File: src/rtl/adder_cum_sub.sv
// Registered add/subtract slice built on a ripple-carry full-adder chain.
// cin selects the mode: 0 = i + j, 1 = i - j computed as i + ~j + 1.
// o and cout are registered; cout is the raw carry (1 = no borrow when subtracting).
module adder_cum_sub #(
  parameter int unsigned WIDTH = 4
) (
  output logic [WIDTH-1:0] o,
  output logic             cout,
  input  logic [WIDTH-1:0] i,
  input  logic [WIDTH-1:0] j,
  input  logic             cin,
  input  logic             clk,
  input  logic             rst
);

  logic [WIDTH-1:0] jb;
  logic [WIDTH-1:0] sum_d;
  logic [WIDTH:0]   carry;

  // Condition operand B for the selected mode, then ripple the carry through the chain.
  always_comb begin
    jb       = j ^ {WIDTH{cin}};
    sum_d    = '0;
    carry    = '0;
    carry[0] = cin;
    for (int k = 0; k < WIDTH; k++) begin
      sum_d[k]     = i[k] ^ jb[k] ^ carry[k];
      carry[k+1]   = (i[k] & jb[k]) | (carry[k] & (i[k] ^ jb[k]));
    end
  end

  // Result register; reset wins over the data load and discards the in-flight result.
  always_ff @(posedge clk) begin
    if (rst) begin
      o    <= '0;
      cout <= 1'b0;
    end else begin
      o    <= sum_d;
      cout <= carry[WIDTH];
    end
  end

endmodule

File: config.mk
export PLATFORM = ihp-sg13g2
export DESIGN_NAME = adder_cum_sub
export DESIGN_NICKNAME = d
export VERILOG_FILES = /design/src/rtl/adder_cum_sub.sv
export SDC_FILE = /design/constraint.sdc
export NUM_CORES = 1
export LEC_CHECK = 0
export ABC_AREA = 1
export BUFFER_PORTS_ARGS = -buffer_cell sg13g2_buf_2
export CORE_AREA = 25 25 88 91
export CTS_CLUSTER_DIAMETER = 200
export DETAILED_ROUTE_END_ITERATION = 6
export DIE_AREA = 0 0 113 116
export PLACE_DENSITY = 0.37
export SYNTH_ARGS = -nofsm -noshare
export SYNTH_HDL_FRONTEND = slang
export SYNTH_SLANG_ARGS = --single-unit
File: constraint.sdc
create_clock -name clk -period 0.8 [get_ports clk]
set_input_delay 0.04 -clock clk [delete_from_list [all_inputs] [get_ports clk]]
set_output_delay 0.04 -clock clk [all_outputs]
set_load 0.05 [all_outputs]
==> results of run 1 <==
[worst max-delay path by stage]
stage | slack [ns] | to | startpoint
floorplan | 0.14 | cout$_SDFF_PP0_ | cin
global placement | -0.001 | cout$_SDFF_PP0_ | cin
detailed placement | -0.01 | cout$_SDFF_PP0_ | cin
CTS | 0.14 | cout$_SDFF_PP0_ | cin
global route | 0.08 | cout$_SDFF_PP0_ | cin
finish | 0.15 | cout$_SDFF_PP0_ | cin
[layer usage]
layer,GRT usage,part of all wire
Metal3,0.0235,0.49
Metal2,0.0292,0.51
Metal5,0,0
Metal4,0,0
[stage by stage]
stage / cell area, um^2 / utilization / power, mW / setup slack (ns)
detailed placement: 748 / 0.186 / 0.558 / -0.0143
global placement: 748 / 0.186 / 0.558 / -0.00112
finish: 780 / 0.195 / 0.690 / 0.154
CTS: 780 / 0.195 / 0.700 / 0.138
floorplan: 590 / - / 0.500 / 0.141
global route: 780 / 0.195 / 0.732 / 0.0752
[power groups by stage]
stage / Clock (mW) / Sequential (mW) / Combinational (mW)
detailed placement: 0 / 0.377 / 0.181
global placement: 0 / 0.377 / 0.181
CTS: 0.144 / 0.374 / 0.181
floorplan: 0 / 0.423 / 0.0770
global route: 0.161 / 0.375 / 0.196
finish: 0.139 / 0.374 / 0.177
[flip-flops by register name (all words and copies together), names as in the netlist]
name  cells
cout      1
o         4
[synthesized netlist by cell type]
cell type | count | area (um^2)
a21oi_1 | 3 | 27.2
a21oi_2 | 1 | 14.5
dfrbpq_1 | 5 | 245
inv_1 | 5 | 27.2
inv_2 | 1 | 7.26
nand2_1 | 4 | 29.0
nand2b_1 | 2 | 18.1
nor2_1 | 4 | 29.0
nor2b_1 | 3 | 27.2
nor2b_2 | 3 | 38.1
o21ai_1 | 2 | 18.1
tiehi | 1 | 7.26
xnor2_1 | 3 | 43.5
xor2_1 | 2 | 29.0
[area by class of cell]
cell class	count	area (um^2)
clock buffer	3	27.2
clock inverter	1	5.44
fill	307	3230
inverter	6	34.5
multi-input combinational	27	274
sequential	5	245
tie	5	36.3
timing repair buffer	18	158
[worst max-delay path: cells and delay by family]
family | cells | cell delay, ns
xor gates and xnor gates | 2 | 0.23
buffers and inverters | 1 | 0.08
and+or+nand+nor | 5 | 0.32
[cells by family (layout without fill, tap and decap cells)]
family / count (synthesis) / after routing
simple gates: 16 / 16
compound gates: 6 / 6
buf+inv: 6 / 28
xor+xnor: 5 / 5
flops: 5 / 5
other cells: 1 / 5
==> impl_metrics.csv, run 1 <==
group,metric,value,unit
setup_path,cp-start-kind,"input pin",
final_layout,final_common_cell,"buf_2",
setup_path,cp-end-kind,"flip-flop",
routing,metal2_length,570,um
cts,cts-root-buf,"buf_2",
cts,cts.sink_count,5,
place,place_hpwl,993,um
final_layout,nNetsFinal,77,
routing,wl_metal3,541,um
synth,netlist_instances,39,
routing,via_per_inst,4.12,
synth,syn_avg_cell_area,14.4,um^2
sta,tightest_slew,0.116,ns
run_status,status,"finished, final reports clean",
synth,synth_seq_cells,5,
routing,route.detailed.drc,0,
cts,clockBufferDepth,2,
routing,drt_iter0_drc,13,
setup_path,worst-setup-path-type,"in2reg",
floorplan,nWellTaps,0,
synth,yosysSeqAreaShare,0.437,
sta,fmax,1550,MHz
cts,clk_pin_slew_worst_paths,0.04,ns
routing,ant_nets,0,
global_routing,grt_usage,0.0131,
synth,yosys_warnings,1,
final_layout,stdcell_count,65,
min_path,hold_start,"rst",
global_routing,grt_pass1_vias,287,
power_and_ir_drop,combPwrFrac,0.256,
sta,final.period_utilization,0.807,
routing,first_pass_iters,2,
power_and_ir_drop,vdd_drop_max,4480,uV
floorplan,die_h,116,um
sta,drv_fanout,0,
routing,totalWireLength,1110,um
sta,fin_crit,0.646,ns
global_routing,grt_pass1_wl,1640,um
power_and_ir_drop,pwr-share-seq,0.542,
sta,whs,0.0168,ns
synth,synth_comb_area_leader,"simple AND/OR/NAND/NOR gates",
sta,slew_headroom,0.954,
run,drv_cap,0,
cts,cts_setup_buffers,0,
sta,hold_viol_final,0,
setup_path,crit_fanout,4,
routing,wl_metal4,0,um
floorplan,initial_core_util,0.140,
cts,cts_made_buffers,3,
synth,synth-simple-area-share,0.252,
power_and_ir_drop,p_int,0.523,mW
floorplan,die-area,13100,um^2
floorplan,io_pins,16,
synth,synth_xor_area_frac,0.129,
setup_path,arrival,0.67,ns
synth,synth_compound_area_frac,0.107,
setup_path,slowest_delay,0.14,ns
final_layout,layout-drive-gt1-share,0.354,
final_layout,final_cell_mix,"18 x buf_2, 6 x inv_1, 5 x dfrbpq_1, 5 x tiehi",
routing,wl_per_cell,17.1,um
cts,cts_tree,"built",
routing,vias,268,
sta,rsz0062_at_grt,"no",
floorplan,std_cell_rows,17,
setup_path,cp_cell_sequence,"buf_2 > xnor2_1 > xnor2_1 > nor2b_2 > nor2b_2 > nor2b_2 > nor2b_1 > nor2b_1",
synth,synth_mux_area_frac,0,
setup_path,critPathRequiredTime,0.82,ns
min_path,hp-class,"in2reg",
global_routing,antenna_found_initial,0,
min_path,min_to,"o[0]$_SDFF_PP0_",
setup_path,slowest_stage,"nor2b_2",
sta,finalSetupViolCount,0,
min_path,min_path_cells,2,
synth,ys_types,14,
final_layout,area_growth,39.2,%
floorplan,coreArea,4010,um^2
setup_path,cp_common_cell,"nor2b_2",
sta,drv_slew,0,
power_and_ir_drop,pwr-share-clk,0.202,
place,dp_cells,61,
synth,synthesis.area,561,um^2
place,place.gp.congestion,0.480,
place,io_buffer_count,15,
power_and_ir_drop,power.share.switching,0.241,
sta,tns,0,ns
cts,h-tree-depth,1,
final_layout,antennaDiodeCount,0,
cts,ctsHoldBuffers,0,
global_routing,grt_max_degree,5,
power_and_ir_drop,p_leak,202,nW
cts,cts_resized,0,
floorplan,die_width,113,um
power_and_ir_drop,cellPowerDensity,885,nW/um^2
power_and_ir_drop,p_sw,0.166,mW
global_routing,grt-ovfl-total,0,
(Power assumes the default switching activity.)
==> inputs of run 2 (changes only) <==
Settings changed: PLACE_DENSITY 0.37 to 0.36.
==> run 2 against run 1 <==
  * Wire length shrank 0.99%
  * Clock-buffer cell count unchanged
  * Clock power about the same
  * Combinational power about the same
  * Sequential cell count stayed put
  * Final cell count unchanged
  * Maximum frequency fell by 3.5%
  * First-iteration DRC count is 46% lower
  * Power is essentially flat
  * Die area unchanged
  * Cell area is the same
  * Hold slack worse by 0.0032 ns
  * Highest routed layer unchanged
==> impl_metrics.csv, run 2 (same netlist as run 1, synthesis figures left out) <==
group,metric,value,unit
min_path,hp-class,"in2reg",
power_and_ir_drop,pwr-share-seq,0.542,
run,drv_cap,0,
global_routing,grt_usage,0.0130,
cts,h-tree-depth,1,
power_and_ir_drop,p_int,0.523,mW
place,io_buffer_count,15,
global_routing,grt_pass1_vias,287,
setup_path,critPathRequiredTime,0.82,ns
power_and_ir_drop,p_sw,0.166,mW
routing,wl_metal4,0,um
sta,tns,0,ns
sta,fmax,1490,MHz
power_and_ir_drop,p_leak,204,nW
setup_path,cp_common_cell,"nor2b_2",
final_layout,layout-drive-gt1-share,0.354,
power_and_ir_drop,pwr-share-clk,0.200,
cts,cts_tree,"built",
final_layout,largest_register_ffs,4,
sta,drv_slew,0,
cts,cts_resized,0,
sta,tightest_slew,0.117,ns
floorplan,std_cell_rows,17,
routing,ant_nets,0,
routing,wl_metal3,537,um
sta,rsz0062_at_grt,"no",
sta,whs,0.0135,ns
sta,drv_fanout,0,
cts,cts_setup_buffers,0,
floorplan,die-area,13100,um^2
final_layout,regMostFlops,"o",
floorplan,initial_core_util,0.140,
setup_path,cp-start-kind,"input pin",
final_layout,final_util,0.195,
floorplan,die_h,116,um
floorplan,die_width,113,um
cts,cts.sink_count,5,
sta,fin_crit,0.669,ns
cts,clk_pin_slew_worst_paths,0.04,ns
routing,first_pass_iters,2,
setup_path,slowest_stage,"nor2b_2",
setup_path,arrival,0.69,ns
global_routing,grt_max_degree,5,
sta,fin_ws,0.131,ns
setup_path,cp-end-kind,"flip-flop",
power_and_ir_drop,power.share.switching,0.241,
floorplan,io_pins,16,
sta,finalSetupViolCount,0,
routing,wl_per_cell,16.9,um
routing,route.detailed.drc,0,
setup_path,cp_cell_sequence,"buf_2 > xnor2_1 > xnor2_1 > nor2b_2 > nor2b_2 > nor2b_2 > nor2b_1 > nor2b_1",
final_layout,largestRegisters,"o x4, cout x1",
floorplan,coreArea,4010,um^2
setup_path,slowest_delay,0.14,ns
place,place_hpwl,995,um
routing,totalWireLength,1100,um
routing,vias,263,
cts,cts_made_buffers,3,
cts,cts-root-buf,"buf_2",
setup_path,crit_fanout,4,
global_routing,antenna_found_initial,0,
place,place.gp.congestion,0.480,
sta,slew_headroom,0.953,
routing,via_per_inst,4.05,
routing,top_layer,"Metal3",
sta,final.period_utilization,0.837,
final_layout,final_common_cell,"buf_2",
sta,hold_viol_final,0,
final_layout,antennaDiodeCount,0,
power_and_ir_drop,vdd_drop_max,1880,uV
setup_path,worst-setup-path-type,"in2reg",
final_layout,nNetsFinal,77,
final_layout,final_cell_mix,"18 x buf_2, 6 x inv_1, 5 x dfrbpq_1, 5 x tiehi",
cts,ctsHoldBuffers,0,
routing,metal2_length,563,um
floorplan,nWellTaps,0,
cts,clockBufferDepth,2,
power_and_ir_drop,combPwrFrac,0.258,
global_routing,grt-ovfl-total,0,
run_status,status,"finished, final reports clean",
global_routing,grt_pass1_wl,1640,um
routing,drt_iter0_drc,7,
place,dp_slack,-0.0264,ns
power_and_ir_drop,cellPowerDensity,884,nW/um^2
final_layout,area_growth,39.2,%
run 2: stage by stage:
| stage | power, mW | instances | instance area, um^2 |
|---|---|---|---|
| 3_5_place_dp | 0.559 | 61 | 748 |
| 5_1_grt | 0.728 | 65 | 780 |
| 6_report | 0.690 | 65 | 780 |
| 3_3_place_gp | 0.558 | 61 | 748 |
| 2_1_floorplan | 0.500 | 43 | 590 |
| 4_1_cts | 0.699 | 65 | 780 |
run 2: cell type report:
type                            count  area (um^2)
Multi-Input combinational cell     27          274
Inverter                            6         34.5
Tie cell                            5         36.3
Sequential cell                     5          245
Clock buffer                        3         27.2
Fill cell                         298         3230
Timing Repair Buffer               18          158
Clock inverter                      1         5.44
run 2: layer usage:
metal | track usage | vias up
Metal5 | 0 | -
Metal2 | 0.0306 | 96
Metal3 | 0.0221 | 0
Metal1 | - | 167
Metal4 | 0 | 0
run 2: worst paths after layout:
path,from,end,slack [ns],depth (start not counted)
worst max-delay path,cin,cout$_SDFF_PP0_,0.13,8
worst min-delay path,rst,o[0]$_SDFF_PP0_,0.01,2
run 2: worst max-delay path, delay by kind of cell:
kind          cells  cell delay, ns
simple gates      5            0.32
buf+inv           1            0.08
xor+xnor          2            0.24
run 2: power groups by stage:
stage               registers [mW]  logic [mW]  clock network, mW
floorplan                    0.423      0.0770                  0
global placement             0.378       0.180                  0
detailed placement           0.378       0.181                  0
CTS                          0.374       0.181              0.144
global route                 0.375       0.197              0.156
finish                       0.374       0.178              0.138
==> inputs of run 3 (changes only) <==
Settings changed: ABC_AREA 1 to 0, PLACE_DENSITY 0.36 to 0.4.
==> run 3 against run 2 <==
  * The flow now finishes with violations (negative setup slack)
  * Final cell count increased by 35%
  * Critical path depth is 1 lower
  * Clock power about the same
  * Critical endpoint is now o[3]$_SDFF_PP0_
  * Highest routed layer unchanged
==> impl_metrics.csv, run 3 <==
group,metric,value,unit
run_status,status,"finished with violations",
run_status,violations,"negative setup slack",
global_routing,antenna_found_initial,0,
min_path,hold_start,"rst",
place,dpl_cell_area,976,um^2
synth,synth.area.top_cells,"dfrbpq_1 35%, xnor2_1 15%, nor2_1 6.3%",
routing,vias,411,
setup_path,path_buf_inv,1,
synth,synth_seq_cells,5,
synth,synth_top_cell_by_area,"dfrbpq_1",
place,place_hpwl,1320,um
final_layout,nNetsFinal,100,
floorplan,die_h,116,um
setup_path,worst-setup-path-type,"in2reg",
synth,netlist_instances,49,
min_path,hp-class,"in2reg",
setup_path,critPathRequiredTime,0.83,ns
place,place.gp.congestion,0.493,
global_routing,grt-ovfl-total,0,
final_layout,final_cell_mix,"18 x buf_2, 13 x buf_1, 7 x xnor2_1, 6 x nor2_1",
power_and_ir_drop,vdd_drop_max,1040,uV
setup_path,crit_fanout,4,
routing,totalWireLength,1540,um
routing,ant_nets,0,
setup_path,cp-start-kind,"input pin",
cts,ctsHoldBuffers,0,
routing,wl_per_cell,17.5,um
cts,cts-root-buf,"buf_2",
final_layout,area_growth,57.7,%
final_layout,antennaDiodeCount,0,
place,dp_cells,84,
setup_path,startpoint,"cin",
final_layout,stdcell_area,1090,um^2
synth,syn_avg_cell_area,14.1,um^2
routing,first_pass_iters,3,
routing,drt_iter0_drc,33,
routing,via_per_inst,4.67,
sta,drv_fanout,0,
setup_path,arrival,0.87,ns
floorplan,io_pins,16,
floorplan,nWellTaps,0,
sta,slew_headroom,0.942,
sta,fmax,1190,MHz
floorplan,die-area,13100,um^2
synth,ys_types,18,
final_layout,largestRegisters,"o x4, cout x1",
synth,ys_dominant_reg_cell,"dfrbpq_1",
floorplan,initial_core_util,0.172,
power_and_ir_drop,cellPowerDensity,685,nW/um^2
setup_path,cp-end-kind,"flip-flop",
sta,fin_ws,-0.0425,ns
cts,clockBufferDepth,2,
setup_path,slowest_stage,"nand3_1",
cts,cts.sink_count,5,
synth,synthesis.area,691,um^2
cts,h-tree-depth,1,
global_routing,grt_usage,0.0168,
synth,synth_most_common_cell,"xnor2_1",
synth,yosysSeqAreaShare,0.354,
floorplan,std_cell_rows,17,
sta,tightest_slew,0.146,ns
synth,synth_common_cells,"7 x xnor2_1, 6 x nor2_1, 5 x dfrbpq_1",
setup_path,cp_cell_sequence,"buf_16 > nor2b_2 > o21ai_1 > nand3_1 > a21o_1 > a22oi_1 > mux2_1",
cts,clk_pin_slew_worst_paths,0.04,ns
sta,final.period_utilization,1.05,
sta,hold_viol_final,0,
sta,drv_slew,0,
setup_path,crit_cells,7,
floorplan,coreArea,4010,um^2
cts,cts_tree,"built",
final_layout,regMostFlops,"o",
cts,cts_made_buffers,3,
final_layout,final_common_cell,"buf_2",
setup_path,crit_path_end,"o[3]$_SDFF_PP0_",
sta,rsz0062_at_grt,"yes",
global_routing,grt_max_degree,7,
final_layout,layout-drive-gt1-share,0.261,
routing,route.detailed.drc,0,
sta,fin_crit,0.842,ns
setup_path,cp_top_family,"compound AO/OA/AOI/OAI gates",
power_and_ir_drop,p_leak,187,nW
final_layout,stdcell_count,88,
sta,finalSetupViolCount,1,
floorplan,die_width,113,um
final_layout,final_util,0.272,
synth,yosys_warnings,1,
place,io_buffer_count,15,
final_layout,largest_register_ffs,4,
global_routing,grt_pass1_vias,417,
global_routing,grt_pass1_wl,2330,um
synth,synth.top_cell.area_share,0.354,
setup_path,slowest_delay,0.17,ns
run,drv_cap,0,
[run 3: layer usage]
layer | part of all wire | wire length, um | global-route usage
Metal3 | 0.38 | 582 | 0.0246
Metal2 | 0.62 | 957 | 0.0443
Metal5 | 0 | 0 | 0
Metal4 | 0 | 0 | 0
[run 3: per-stage QoR]
stage / total power [mW] / hold slack, ns / TNS [ns] / setup slack, ns
after floorplan: 0.508 / 0.0959 / -0.114 / -0.114
after global placement: 0.595 / 0.210 / -0.373 / -0.176
after detailed placement: 0.594 / 0.206 / -0.417 / -0.197
after CTS: 0.743 / 0.0548 / -0.0419 / -0.0305
after global routing: 0.787 / 0.0551 / -0.239 / -0.134
final: 0.747 / 0.0579 / -0.0425 / -0.0425
[run 3: area by class of cell]
| cell class | count | area (um^2) |
|---|---|---|
| clock buffers | 3 | 27.2 |
| clock inverters | 1 | 5.44 |
| fillers | 290 | 2920 |
| inverters | 3 | 16.3 |
| multi-input cells | 40 | 437 |
| flip-flops and latches | 5 | 245 |
| tie cells | 5 | 36.3 |
| repair buffers | 31 | 323 |
[run 3: kinds of logic (layout without fill, tap and decap cells)]
group / count (synthesis) / in the layout / share of synthesized area
and+or+nand+nor: 20 / 20 / 0.247
buffers and inverters: 3 / 38 / 0.0236
DFF: 5 / 5 / 0.354
other: 1 / 5 / 0.0105
muxes: 1 / 1 / 0.0263
xor gates and xnor gates: 9 / 9 / 0.189
AOI/OAI and AO/OA: 10 / 10 / 0.149
[run 3: report_power, final]
| group | switching (mW) | total (mW) | internal [mW] |
|---|---|---|---|
| logic | 0.122 | 0.232 | 0.110 |
| registers | 0.00348 | 0.376 | 0.372 |
| clock network | 0.0610 | 0.138 | 0.0772 |
| total | 0.186 | 0.747 | 0.560 |
[run 3: worst min-delay path by stage]
stage | endpoint | slack [ns] | depth (start not counted)
6_report | o[2]$_SDFF_PP0_ | 0.06 | 2
5_1_grt | o[0]$_SDFF_PP0_ | 0.06 | 2
4_1_cts | o[0]$_SDFF_PP0_ | 0.05 | 2
3_5_place_dp | o[0]$_SDFF_PP0_ | 0.21 | 2
3_3_place_gp | o[1]$_SDFF_PP0_ | 0.21 | 2
2_1_floorplan | o[0]$_SDFF_PP0_ | 0.1 | 1
[run 3: timing repair]
action                     in CTS  in global routing
resized for setup               3                  4
pin swaps                       1                  5
setup buffers                   1                  1
setup endpoints to repair       2                  3
